`src/rtl/cache_mem_pkg.sv`:
```
// rtl/cache_mem_pkg.sv - shared types, sizes and init pattern for the cache backing store
package cache_mem_pkg;

    localparam int MEM_WORDS  = 32;
    localparam int MEM_ADDR_W = 5;
    localparam int MEM_DATA_W = 16;

    typedef enum logic [3:0] {
        ST_INIT = 4'b0001,
        ST_IDLE = 4'b0010,
        ST_BUSY = 4'b0100,
        ST_DONE = 4'b1000
    } mem_state_t;

    // Power-on contents: high byte is the complement of the zero-extended index
    function automatic logic [MEM_DATA_W-1:0] init_word(input logic [MEM_ADDR_W-1:0] idx);
        logic [7:0] i8;
        i8 = {3'b000, idx};
        return {~i8, i8};
    endfunction

endpackage

```
`src/rtl/cache_mem_array.sv`:
```
// rtl/cache_mem_array.sv - 32x16 storage with synchronous write and registered, holding read
module cache_mem_array
    import cache_mem_pkg::*;
(
    input  logic                  clk,
    input  logic                  reset,
    input  logic                  i_we,
    input  logic [MEM_ADDR_W-1:0] i_waddr,
    input  logic [MEM_DATA_W-1:0] i_wdata,
    input  logic                  i_re,
    input  logic [MEM_ADDR_W-1:0] i_raddr,
    output logic [MEM_DATA_W-1:0] o_rdata
);

    logic [MEM_DATA_W-1:0] r_mem [MEM_WORDS];
    logic [MEM_DATA_W-1:0] r_rdata;

    always_ff @(posedge clk) begin
        if (i_we)
            r_mem[i_waddr] <= i_wdata;
    end

    // Read data only moves on an explicit read, so it holds across writes and idle time
    always_ff @(posedge clk) begin
        if (reset)
            r_rdata <= '0;
        else if (i_re)
            r_rdata <= r_mem[i_raddr];
    end

    assign o_rdata = r_rdata;

endmodule

```
`src/rtl/cache_mem_responder.sv`:
```
// rtl/cache_mem_responder.sv - latency-programmable backing store for cache block transfers; MEM_STATS_EN adds rd/wr counters
module cache_mem_responder
    import cache_mem_pkg::*;
#(
    parameter int LATENCY = 4,
    parameter int CNT_W   = 4
) (
    input  logic                  clk,
    input  logic                  reset,
    input  logic                  mem_rd,
    input  logic                  mem_wr,
    input  logic [MEM_ADDR_W-1:0] mem_addr,
    input  logic [MEM_DATA_W-1:0] mem_din,
    output logic [MEM_DATA_W-1:0] mem_dout,
    output logic                  mem_done,
    output logic                  mem_ready,
    output logic [15:0]           rd_count,
    output logic [15:0]           wr_count,
    output logic                  proto_err
);

    localparam logic [CNT_W-1:0] LOAD = CNT_W'(LATENCY - 1);

    mem_state_t            r_state;
    logic [MEM_ADDR_W-1:0] r_init_idx;
    logic [CNT_W-1:0]      r_cnt;
    logic [MEM_ADDR_W-1:0] r_addr;
    logic [MEM_DATA_W-1:0] r_din;
    logic                  r_is_wr;
    logic                  r_done;
    logic                  r_proto_err;

    logic                  w_access;
    logic                  w_we;
    logic                  w_re;
    logic [MEM_ADDR_W-1:0] w_waddr;
    logic [MEM_DATA_W-1:0] w_wdata;

    always_ff @(posedge clk) begin
        if (reset) begin
            r_state     <= ST_INIT;
            r_init_idx  <= '0;
            r_cnt       <= '0;
            r_addr      <= '0;
            r_din       <= '0;
            r_is_wr     <= 1'b0;
            r_done      <= 1'b0;
            r_proto_err <= 1'b0;
        end else begin
            r_done <= 1'b0;
            case (r_state)
                ST_INIT: begin
                    r_init_idx <= r_init_idx + 1'b1;
                    if (r_init_idx == MEM_ADDR_W'(MEM_WORDS - 1))
                        r_state <= ST_IDLE;
                end
                ST_IDLE: begin
                    if (mem_rd || mem_wr) begin
                        r_addr  <= mem_addr;
                        r_din   <= mem_din;
                        r_is_wr <= mem_wr;
                        r_cnt   <= LOAD;
                        if (mem_rd && mem_wr)
                            r_proto_err <= 1'b1;
                        r_state <= ST_BUSY;
                    end
                end
                ST_BUSY: begin
                    if (r_cnt != '0) begin
                        r_cnt <= r_cnt - 1'b1;
                    end else begin
                        r_done  <= 1'b1;
                        r_state <= ST_DONE;
                    end
                end
                ST_DONE:  r_state <= ST_IDLE;
                default:  r_state <= ST_INIT;
            endcase
        end
    end

    // The array access happens on the same edge that raises mem_done
    assign w_access = (r_state == ST_BUSY) && (r_cnt == '0);
    assign w_we     = (r_state == ST_INIT) || (w_access && r_is_wr);
    assign w_re     = w_access && !r_is_wr;
    assign w_waddr  = (r_state == ST_INIT) ? r_init_idx : r_addr;
    assign w_wdata  = (r_state == ST_INIT) ? init_word(r_init_idx) : r_din;

    cache_mem_array u_array (
        .clk     (clk),
        .reset   (reset),
        .i_we    (w_we),
        .i_waddr (w_waddr),
        .i_wdata (w_wdata),
        .i_re    (w_re),
        .i_raddr (r_addr),
        .o_rdata (mem_dout)
    );

`ifdef MEM_STATS_EN
    logic [15:0] r_rd_count;
    logic [15:0] r_wr_count;

    always_ff @(posedge clk) begin
        if (reset) begin
            r_rd_count <= '0;
            r_wr_count <= '0;
        end else if (w_access) begin
            if (r_is_wr && r_wr_count != 16'hFFFF)
                r_wr_count <= r_wr_count + 16'd1;
            if (!r_is_wr && r_rd_count != 16'hFFFF)
                r_rd_count <= r_rd_count + 16'd1;
        end
    end

    assign rd_count = r_rd_count;
    assign wr_count = r_wr_count;
`else
    assign rd_count = 16'h0000;
    assign wr_count = 16'h0000;
`endif

    assign mem_done  = r_done;
    assign mem_ready = (r_state == ST_IDLE);
    assign proto_err = r_proto_err;

endmodule

```
`config.mk`:
```
export PLATFORM = ihp-sg13g2
export DESIGN_NAME = cache_mem_responder
export DESIGN_NICKNAME = d
export VERILOG_FILES = /design/src/rtl/cache_mem_pkg.sv /design/src/rtl/cache_mem_array.sv /design/src/rtl/cache_mem_responder.sv
export SDC_FILE = /design/constraint.sdc
export NUM_CORES = 1
export LEC_CHECK = 0
export BUFFER_PORTS_ARGS = -buffer_cell sg13g2_buf_4
export CAP_MARGIN = 5
export CORE_MARGIN = 22
export CORE_UTILIZATION = 45
export CTS_BUF_LIST = sg13g2_buf_2
export CTS_CLUSTER_SIZE = 6
export DETAILED_ROUTE_END_ITERATION = 7
export SLEW_MARGIN = 40
export SYNTH_ARGS = -nofsm -noshare
export SYNTH_HDL_FRONTEND = slang
export SYNTH_SLANG_ARGS = --single-unit
```
`constraint.sdc`:
```
create_clock -name clk -period 4.4 [get_ports clk]
set_input_delay 0.88 -clock clk [delete_from_list [all_inputs] [get_ports clk]]
set_output_delay 0.88 -clock clk [all_outputs]
set_load 0.005 [all_outputs]
```
Yosys cells after proc, flatten, opt, wreduce, memory -nomap -nowiden
Memories as Yosys holds them, arrays and structs flattened. A register that Yosys moved wholly into a read port is not among the register bits.
Index checks and enable logic that the tools add are counted.
{"block": "word_totals", "ff_bits": 37, "ram_bits": 512, "word_cells": 49, "memories": 1}
{"memory": "u_array.r_mem", "words": 32, "word_bits": 16, "read_ports": 1, "rd_clocked_by_memory_dff": 1, "write_ports": 1, "line": "cache_mem_array.sv:15", "rtl": "logic [MEM_DATA_W-1:0] r_mem [MEM_WORDS];"}
{"block": "classes", "add_sub_neg": 2, "eq_ne": 9, "muxes": 12, "n_bitwise": 2, "n_reduce_logical": 15}
{"cell": "4-bit 2-to-1 mux", "n": 5}
{"cell": "16-bit 2-to-1 mux", "n": 1}
{"cell": "4-bit one-hot mux with 4 select lines", "n": 1}
{"cell": "3-bit AND reduction", "n": 3}
{"cell": "5-bit NOT with 8-bit output", "n": 1}
{"cell": "4-bit one-hot mux with 2 select lines", "n": 1}
{"cell": "2-bit != test (second input constant)", "n": 3}
{"cell": "5-bit by 1-bit adder with 5-bit output (second input constant)", "n": 1}
{"cell": "5-bit == test (second input constant)", "n": 1}
{"cell": "5-bit 2-to-1 mux", "n": 1}
{"cell": "4-bit by 1-bit == test with 1-bit output (second input constant)", "n": 1}
{"cell": "4-bit by 2-bit == test with 1-bit output (second input constant)", "n": 1}
{"cell": "4-bit by 3-bit == test with 1-bit output (second input constant)", "n": 1}
{"cell": "4-bit == test (second input constant)", "n": 1}
{"cell": "1-bit logical AND", "n": 4}
{"cell": "4-bit zero test", "n": 1}
{"cell": "4-bit nonzero test", "n": 1}
{"cell": "4-bit by 1-bit subtractor with 4-bit output (second input constant)", "n": 1}
{"cell": "1-bit 2-to-1 mux", "n": 3}
{"cell": "1-bit logical OR", "n": 2}
{"cell": "2-bit by 1-bit != test with 1-bit output (second input constant)", "n": 1}
{"cell": "2-bit AND reduction", "n": 1}
{"cell": "2-bit nonzero test", "n": 1}
{"cell": "2-bit OR reduction", "n": 1}
{"cell": "other kinds (2)", "n": 2}

Logic depth before layout (Yosys ltp)
Gate-level depths: netlist (run 1).
{"block": "depth", "depth_word": 6, "ltp_mapped": 12, "mapped_depth_nobuf": 6}

Modules after synthesis
From an unflattened synthesis (run 1), not the netlist that was laid out.
{"block": "hier_totals", "hier_cells": 1799, "hier_area_um2": 49348.0}
{"mod": "cache_mem_array", "instances": 1, "cells_each": 1549, "area_per_inst_um2": 45423.5, "seq_area_each_um2": 25866.1}
{"mod": "cache_mem_responder", "instances": 1, "cells_each": 250, "area_per_inst_um2": 3924.5, "seq_area_each_um2": 1812.6}

Worst setup path after synthesis (run 1)
No wires, ideal clock.
{"block": "synth_timing", "path_kind": "input port to flip-flop", "start": "input port mem_wr", "end": "register r_addr[0]", "t_arrival_ns": 1.443, "t_required_ns": 4.274, "path_slack_ns": 2.831, "stages": 6, "path_buffers": 2, "path_cell_list": "nor2_1 -> nand3b_1 -> buf_1 -> buf_1 -> nand2_1 -> a21oi_1"}
{"block": "synth_between", "elab_chain_len": 2}
{"element": "start: declaration", "line": "cache_mem_responder.sv:11", "rtl": "input logic mem_wr,"}
{"element": "1-bit logical OR", "line": "cache_mem_responder.sv:58", "rtl": "if (mem_rd || mem_wr) begin"}
{"element": "2-bit AND reduction (no source line)"}
{"element": "end signal: assignment", "line": "cache_mem_responder.sv:59", "rtl": "r_addr <= mem_addr;"}
{"element": "end: declaration", "line": "cache_mem_responder.sv:27", "rtl": "logic [MEM_ADDR_W-1:0] r_addr;"}
No other way between the ends.
A chain may end at the register's enable or synchronous reset.

Worst setup path in the final report (run 1)
{"block": "layout_timing", "start": "register r_state[0]", "end": "memory u_array.r_mem[1][10]"}
{"block": "layout_between", "elab_chain_len": 6, "elab_cells_between_ends": 9, "classes_between": "eq/ne: 2; mux: 4; reduce/logical: 3"}
{"element": "start: declaration", "line": "cache_mem_responder.sv:24", "rtl": "mem_state_t r_state;"}
{"element": "start signal: assignment", "line": "cache_mem_responder.sv:41", "rtl": "r_state <= ST_INIT;"}
{"element": "start signal: assignment", "line": "cache_mem_responder.sv:55", "rtl": "r_state <= ST_IDLE;"}
{"element": "start signal: assignment", "line": "cache_mem_responder.sv:65", "rtl": "r_state <= ST_BUSY;"}
{"element": "4-bit by 3-bit == test with 1-bit output", "line": "cache_mem_responder.sv:83", "rtl": "assign w_access = (r_state == ST_BUSY) && (r_cnt == '0);"}
{"element": "1-bit logical AND", "line": "cache_mem_responder.sv:83"}
{"element": "1-bit logical AND", "line": "cache_mem_responder.sv:84", "rtl": "assign w_we = (r_state == ST_INIT) || (w_access && r_is_wr);"}
{"element": "1-bit logical OR", "line": "cache_mem_responder.sv:84"}
{"element": "1-bit 2-to-1 mux", "line": "cache_mem_array.sv:19", "rtl": "if (i_we)"}
{"element": "1-bit 2-to-1 mux (not written as such)", "line": "cache_mem_array.sv:20", "rtl": "r_mem[i_waddr] <= i_wdata;"}
{"element": "end: declaration", "line": "cache_mem_array.sv:15"}
Parallel ways exist; a longest one is shown, timed or not.

==> results.toml, run 1 <==
[global_routing]
grt_pass1_wl_um = 144000
grt_max_degree = 17
track_usage_pct = 8.53
grt_pass1_vias = 19835
gr-total-overflow = 0
antenna_found_initial = 1

[power]
switching_share_pct = 19.6
internal_power_mw = 8.81
p_leak_nw = 3790
ir_worst_vdd_v = 0.00349
pwr_density_cell_mw_per_mm2 = 203
p_sw_mw = 2.15
pwr-share-comb_pct = 9.1
power_frac_seq_pct = 70.3
total_power_mw = 11.0
clockPowerShare_pct = 20.6

[sta]
clock.fmax_ghz = 0.385
skew_ns = 0.0612
finalSetupViolCount = 0
relSlewSlack_pct = 73.5
drv_fanout = 1
worst_pin_slew_ns = 0.663
period_needed_ns = 2.60
period_share_pct = 59.1
fin_ws_ns = 1.80
hold_viol = 0
finalMaxSlewViolations = 0
rsz0062_at_grt = "no"
tns_ns = 0

[status]
status = "finished with violations"
failed_checks = "fanout limit"

[clock_tree]
hold_buffers = 0
cts_tree = "built"
ctsRootBufferMaster = "buf_2"
clk_pin_slew_worst_paths_ns = 0.06
insertion_delay_ns = 0.75
cts_buffer_depth = 4
cts_setup_buffers = 0
ctsResizeCount = 0
numCtsBuffers = 185
cts_sinks = 565
h-tree-depth = 5

[placed_design]
gp_congestion = 0.486
hpwl_um = 73000
dp_slack_ns = 1.80
post_dp_cell_area_mm2 = 0.0519
numPortBuffers = 43

[logic_synthesis]
synth_cell_types = 37
synth_cells = 2458
synth_area_mm2 = 0.0506
seq_area_frac_synth_pct = 54.7
synth_seq_cells = 565
yosysWarnings = 1
syn_area_per_cell_um2 = 20.6

[critical_path]
cp-end-kind = "flop"
cpPeakStageDelay_ns = 0.43
crit_arrival_ns = 3.16
crit_chain = "nor2b_1 > nand2_2 > buf_1 > mux2_1 > nand3_1 > buf_1 > buf_1 > buf_1 > o21ai_1"
crit_path_max_fanout = 8
critPathKind = "flop to flop"
startpoint_type = "flop"
critPathRequiredTime_ns = 4.96
crit_top_cell = "buf_1"
cp_slowest_cell = "nand3_1"

[detailed_routing]
viasPerCell = 5.90
drtPass1Iterations = 5
ant_nets = 0
drcViolationCount = 0
wirelength_um = 95700
wl_per_cell_um = 28.9
dr.first_iter.drc_count = 838
vias = 19550

[cells_and_area]
area_growth_pct = 6.68
fin_nets = 3263
final_area_mm2 = 0.0540
insertedDiodeCount = 0
fin_util_pct = 48.5
drive_above_1_share_pct = 8.36

[floorplanning]
start_util_pct = 45.4
fp.dieH_um = 379
rows = 88
core_area_mm2 = 0.111
fp.dieW_um = 379
dieArea_mm2 = 0.144
io_pins = 76
tap_cells = 0

[hold_path]
hold_path_class = "flop to flop"

[run]
maxCapViolCount = 0
[stage by stage]
step / hold slack [ns] / instances
2_1_floorplan: 0.262 / 3053
3_3_place_gp: 0.271 / 3051
3_5_place_dp: 0.274 / 3051
4_1_cts: 0.252 / 3312
5_1_grt: 0.155 / 3312
6_report: 0.288 / 3312
[worst max-delay path, delay by kind of cell (launching register included)]
kind            cells  cell delay [ns]
simple gates        3             0.92
flops               1             0.26
mux                 1             0.31
buf+inv             4             0.83
compound gates      1             0.11
[worst paths after layout]
| check | slack [ns] | to | cells after the start | from |
|---|---|---|---|---|
| hold / removal | 0.29 | u_array.r_mem[24][3] | 2 | u_array.r_mem[24][3] |
| setup / recovery | 1.80 | u_array.r_mem[1][10] | 9 | r_state[0] |
| setup reg to reg | 1.80 | u_array.r_mem[1][10] | 9 | r_state[0] |
| hold reg to reg | 0.29 | u_array.r_mem[24][3] | 2 | u_array.r_mem[24][3] |
[cell usage after synthesis (all sizes together)]
cell type	instances	area [um^2]
a22oi	33	358
a21oi	62	562
and4	7	102
xnor2	2	29.0
nand2	583	4340
or2	1	9.07
nand2b	9	81.6
o21ai	541	4910
nand3	38	345
tiehi	1	7.26
mux2	16	292
a21o	1	12.7
and3	2	25.4
nor4	9	109
nand3b	2	25.4
buf	326	5740
nor2	29	218
or4	1	14.5
mux4	128	4880
a221oi	2	29.0
inv	16	87.1
nand4	12	131
and2	20	181
nor2b	23	212
nor3	25	227
tielo	1	7.26
dfrbpq	565	27700
xor2	3	43.5
[area by class of cell]
cell class	count	area, um^2
Clock inverter	68	383
Clock buffer	193	1750
Inverter	16	87.1
Multi-Input combinational cell	1549	17100
Sequential cell	565	27700
Fill cell	6423	57400
Tie cell	597	4330
Timing Repair Buffer	324	2670
[state kept, by name, summed over array words and instances, names as in the netlist]
signal / flops
r_din: 16
r_init_idx: 5
r_state: 4
u_array.r_mem: 512
r_cnt: 4
mem_done: 1
u_array.o_rdata: 16
r_addr: 5
r_is_wr: 1
proto_err: 1
[placed cells by master (no fill, tap or decap), types with 2 or more instances in the layout]
cell      synthesis  final
xor2_1            3      3
nand3_1          38     38
buf_4            82     43
mux2_1           15     15
a22oi_1          33     33
buf_2            69    195
and2_1           20     20
and4_1            7      7
inv_1            16     79
nand2b_1          9      9
nand4_1          12     12
a221oi_1          2      2
nor2_2            2      2
o21ai_1         541    541
nand2_2          29     29
nor2_1           27     27
mux4_1          128    128
nand2_1         554    554
buf_1            98    279
nor3_1           25     25
tiehi             1    565
nor2b_1          22     22
nor4_1            8      8
xnor2_1           2      2
tielo             1     32
dfrbpq_1        565    565
nand3b_1          2      2
inv_2             0      4
and3_1            2      2
a21oi_1          62     62
[cell families after synthesis]
group	after synthesis	share of synthesized area [%]
and+or+nand+nor	761	11.9
AOI/OAI and AO/OA	639	11.6
muxes	144	10.2
buffers and inverters	342	11.5
xor gates and xnor gates	5	0.143
other	2	0.0287
DFF	565	54.7
[power groups by stage]
stage	clock (mW)	combinational, mW	sequential (mW)
after floorplan	0	0.906	7.75
after global placement	0	0.952	7.81
after detailed placement	0	0.974	7.82
after CTS	2.25	0.983	7.71
after global routing	2.50	1.11	7.73
final	2.26	0.993	7.71
[routing by layer]
layer | GRT usage [%] | vias to the layer above | wire length (um) | share of wire (%)
Metal4 | 0.0588 | 8 | 2820 | 2.9
Metal2 | 21.2 | 9147 | 51000 | 53
Metal3 | 13.6 | 388 | 41800 | 44
Metal1 | - | 10007 | - | -
Metal5 | 0 | - | 54 | 0.056
No activity file was read; power rests on OpenSTA's default activity.
==> inputs of run 2 (changes only) <==
--- a/config.mk
+++ b/config.mk
@@ -12,6 +12,7 @@
 export CTS_BUF_LIST = sg13g2_buf_2
 export CTS_CLUSTER_SIZE = 6
 export DETAILED_ROUTE_END_ITERATION = 7
+export PLACE_DENSITY = 0.65
 export SLEW_MARGIN = 40
 export SYNTH_ARGS = -nofsm -noshare
 export SYNTH_HDL_FRONTEND = slang
==> constraint.sdc (replaced) <==
create_clock -name clk -period 2.2 [get_ports clk]
set_input_delay 0.44 -clock clk [delete_from_list [all_inputs] [get_ports clk]]
set_output_delay 0.44 -clock clk [all_outputs]
set_load 0.005 [all_outputs]
==> results.toml, run 2 (synthesis gave the netlist of run 1 again) <==
[status]
status = "finished with violations"
failed_checks = "fanout limit"

[floorplanning]
rows = 88
tap_cells = 0
start_util_pct = 45.4
core_area_mm2 = 0.111
fp.dieH_um = 379
dieArea_mm2 = 0.144
io_pins = 76
fp.dieW_um = 379

[sta]
period_needed_ns = 2.00
worst_pin_slew_ns = 0.562
finalMaxSlewViolations = 0
clock.fmax_ghz = 0.500
tns_ns = 0
hold_viol = 0
drv_fanout = 1
period_share_pct = 90.9
rsz0062_at_grt = "no"
relSlewSlack_pct = 77.6
skew_ns = 0.0702
finalSetupViolCount = 0

[detailed_routing]
drtPass1Iterations = 4
ant_nets = 0
drcViolationCount = 0
wl_per_cell_um = 28.2
viasPerCell = 5.81
vias = 20003
wirelength_um = 97100
routed-wl-metal4_um = 2400
dr.first_iter.drc_count = 884
wl_metal2_um = 52000
metal3_length_um = 42700

[cells_and_area]
final_cell_mix = "dfrbpq_1 (565), tiehi (565), nand2_1 (554), o21ai_1 (541), buf_1 (316)"
area_growth_pct = 9.48
insertedDiodeCount = 0
fillers = 6327
layout.cells.non_filler = 3440
largest_register = "u_array.r_mem"
fin_nets = 3393
drive_above_1_share_pct = 10.1
largest_reg_flops = 512

[critical_path]
crit_path_max_fanout = 8
cp-end-kind = "flop"
critPathKind = "flop to flop"
startpoint_type = "flop"
crit_arrival_ns = 2.56
critPathRequiredTime_ns = 2.76

[power]
p_leak_nw = 3730
pwr_density_cell_mw_per_mm2 = 397
ir_worst_vdd_v = 0.0112
total_power_mw = 22.0

[clock_tree]
numCtsBuffers = 184
ctsRootBufferMaster = "buf_2"
cts_buffer_depth = 4
insertion_delay_ns = 0.75
cts_sinks = 565
cts_tree = "built"
h-tree-depth = 5
clk_pin_slew_worst_paths_ns = 0.07

[placed_design]
gp_congestion = 0.487
hpwl_um = 73900
numPortBuffers = 43
dp.cells = 3153

[global_routing]
antenna_found_initial = 1
grt_pass1_vias = 20127
track_usage_pct = 8.65
gr-total-overflow = 0
grt_pass1_wl_um = 146000
grt_max_degree = 17

[run]
maxCapViolCount = 0

[hold_path]
hold_path_class = "input port to flop"
==> run 2: path summary, 6_finish.rpt <==
path	startpoint	to	slack, ns	cells after the start
worst max-delay path	r_state[0]	u_array.r_mem[23][6]	0.20	9
worst min-delay path	reset	r_addr[2]	0.29	3
worst max register to register	r_state[0]	u_array.r_mem[23][6]	0.20	9
worst min register to register	u_array.r_mem[17][11]	u_array.r_mem[17][11]	0.29	2
==> run 2: cell type report <==
type | count | area (um^2) | area share, %
Clock buffer | 191 | 1730 | 3.12
Clock inverter | 67 | 385 | 0.694
Inverter | 16 | 87.1 | 0.157
Multi-Input combinational cell | 1549 | 17100 | 30.9
Sequential cell | 565 | 27700 | 49.9
Tie cell | 597 | 4330 | 7.81
Timing Repair Buffer | 455 | 4100 | 7.40
==> run 2: metrics by stage <==
stage / setup slack (ns) / hold WS [ns] / cell area [um^2] / util [%]
finish: 0.199 / 0.285 / 55400 / 49.8
global route: 0.0177 / 0.138 / 55400 / 49.8
CTS: 0.118 / 0.218 / 55400 / 49.7
detailed placement: 0.161 / 0.276 / 52900 / 47.4
global placement: 0.208 / 0.270 / 52900 / 47.4
floorplan: 0.824 / 0.262 / 55000 / -
==> run 2: repair_timing <==
item,in CTS,in global routing
setup buffers,0,4
hold buffers,25,0
hold endpoints to repair,26,0
setup endpoints to repair,0,19
resized for setup,0,0
==> run 2: per-layer routing <==
metal	part of all wire [%]	global-route usage [%]	up-vias
Metal5	0.058	0	-
Metal4	2.5	0.0529	6
Metal3	44	13.9	346
Metal2	54	21.4	9367
Metal1	-	-	10284
==> run 2: power breakdown <==
part	internal, mW	switching (mW)
Sequential	15.1	0.323
Combinational	0.816	1.34
Clock	1.81	2.67
==> run 2: worst max-delay path, cell delays in order, from the launching register on <==
cell and delay, ns:
dfrbpq_1 0.27, nor2b_1 0.26, nand3_1 0.24, o21ai_1 0.08, buf_2 0.12, buf_1 0.19
nand3_1 0.21, buf_2 0.19, buf_1 0.18, o21ai_1 0.11
==> inputs of run 3 (changes only) <==
--- a/config.mk
+++ b/config.mk
@@ -12,7 +12,7 @@
 export CTS_BUF_LIST = sg13g2_buf_2
 export CTS_CLUSTER_SIZE = 6
 export DETAILED_ROUTE_END_ITERATION = 7
-export PLACE_DENSITY = 0.65
+export PLACE_DENSITY_LB_ADDON = 0.08
 export SLEW_MARGIN = 40
 export SYNTH_ARGS = -nofsm -noshare
 export SYNTH_HDL_FRONTEND = slang
==> results.toml, run 3 (synthesis gave the netlist of run 1 again) <==
[cells_and_area]
fillers = 6458
drive_above_1_share_pct = 10.6
final_cell_mix = "dfrbpq_1 (565), tiehi (565), nand2_1 (554), o21ai_1 (541), buf_1 (321)"
insertedDiodeCount = 0
largest_register = "u_array.r_mem"
fin_nets = 3412
largest_reg_flops = 512
area_growth_pct = 9.77

[clock_tree]
insertion_delay_ns = 0.71
numCtsBuffers = 188
ctsRootBufferMaster = "buf_2"
cts_buffer_depth = 4
cts_tree = "built"
h-tree-depth = 5
clk_pin_slew_worst_paths_ns = 0.06
cts_sinks = 565

[critical_path]
crit_buf_inv = 4
critPathKind = "flop to flop"
crit_top_cell = "buf_1"
startpoint_type = "flop"
cp-end-kind = "flop"
cp_slowest_cell = "nor2b_1"
crit_chain = "nor2b_1 > nand2_2 > buf_1 > buf_1 > a21oi_1 > buf_1 > buf_1 > o21ai_1"
critPathRequiredTime_ns = 2.77
cp_top_family = "buffers and inverters"
crit_path_max_fanout = 8
cpPeakStageDelay_ns = 0.28
crit_arrival_ns = 2.63

[power]
p_sw_mw = 4.38
p_leak_nw = 3700
pwr-share-comb_pct = 9.7
ir_worst_vdd_v = 0.0143
pwr_density_cell_mw_per_mm2 = 398
clockPowerShare_pct = 20.7
power_frac_seq_pct = 69.7
internal_power_mw = 17.7
switching_share_pct = 19.8

[hold_path]
hold_path_class = "input port to flop"

[detailed_routing]
drcViolationCount = 0
vias = 19818
wl_per_cell_um = 29.5
wl_metal2_um = 51800
metal3_length_um = 48300
wirelength_um = 102000
dr.first_iter.drc_count = 764
routed-wl-metal4_um = 1670
drtPass1Iterations = 4
ant_nets = 0
viasPerCell = 5.74

[run]
maxCapViolCount = 0

[sta]
period_needed_ns = 2.06
drv_fanout = 1
tns_ns = 0
worst_pin_slew_ns = 0.834
clock.fmax_ghz = 0.485
finalSetupViolCount = 0
finalMaxSlewViolations = 0
skew_ns = 0.0386
fin_ws_ns = 0.139
relSlewSlack_pct = 66.8
timing.hold.ws_ns = 0.149
rsz0062_at_grt = "no"
period_share_pct = 93.7
hold_viol = 0

[global_routing]
gr-total-overflow = 0
use_metal4_pct = 0.0941
grt_pass1_wl_um = 151000
use_metal2_pct = 21.0
grt_util_metal3_pct = 15.9
antenna_found_initial = 1
top_usage_layer = "Metal2"
grt_pass1_vias = 20526
track_usage_pct = 9.13
grt_max_degree = 17

[placed_design]
gp_congestion = 0.510
numPortBuffers = 43
hpwl_um = 78100
dp_slack_ns = 0.0961

[floorplanning]
start_util_pct = 45.4
core_area_mm2 = 0.111
rows = 88
io_pins = 76
fp.dieH_um = 379
dieArea_mm2 = 0.144
fp.dieW_um = 379
tap_cells = 0

[status]
status = "finished with violations"
failed_checks = "fanout limit"
-- run 3: cell types whose count changed in the layout (fill, tap and decap cells not counted) --
cell	delta
inv_4	-1
dlygate4sd3_1	+1
inv_1	-10
buf_2	+17
buf_1	+5
inv_2	+1
-- run 3: layer usage --
metal | up-vias | share of wire, %
Metal5 | - | 0.025
Metal4 | 4 | 1.6
Metal3 | 252 | 47
Metal2 | 9251 | 51
Metal1 | 10311 | -
-- run 3: per-stage QoR --
stage	power (mW)	cells	utilization, %	cell area [um^2]
floorplan	17.3	3053	-	55000
global placement	17.7	3167	47.6	53000
detailed placement	17.7	3167	47.6	53000
CTS	22.1	3449	49.9	55600
global route	22.9	3453	49.9	55600
finish	22.1	3453	49.9	55600
-- run 3: cell type report --
class | count | area (um^2) | area share, %
Tie cell | 597 | 4330 | 7.79
Clock buffer | 199 | 1810 | 3.25
Multi-Input combinational cell | 1549 | 17100 | 30.8
Inverter | 16 | 87.1 | 0.157
Timing Repair Buffer | 470 | 4240 | 7.62
Sequential cell | 565 | 27700 | 49.8
Clock inverter | 57 | 327 | 0.587
-- run 3: path summary, 6_finish.rpt --
check                                    startpoint              endpoint  slack, ns  cells after the start
worst max-delay path                     r_state[0]  u_array.r_mem[25][2]       0.14                      8
worst min-delay path                         mem_rd            r_state[1]       0.15                      6
worst max register to register           r_state[0]  u_array.r_mem[25][2]       0.14                      8
worst min register to register  u_array.r_mem[2][5]   u_array.r_mem[2][5]       0.29                      2
-- run 3: timing repair --
action | CTS | global route
gates resized for setup | 0 | 1
hold buffers | 26 | 0
setup buffers | 0 | 4
setup endpoints to repair | 0 | 49
hold endpoints to repair | 26 | 0
-- run 3: power groups by stage --
stage | registers (mW) | clock network (mW) | logic, mW
global placement | 15.6 | 0 | 2.05
finish | 15.4 | 4.58 | 2.14
global route | 15.4 | 5.07 | 2.38
detailed placement | 15.6 | 0 | 2.08
floorplan | 15.5 | 0 | 1.81
CTS | 15.4 | 4.58 | 2.12
-- run 3: worst min-delay path, cell delays in order --
cell	delay [ns]
buf_4	0.07
nor2_1	0.05
nand3b_1	0.05
a21oi_1	0.06
o21ai_1	0.10
nor2_1	0.04
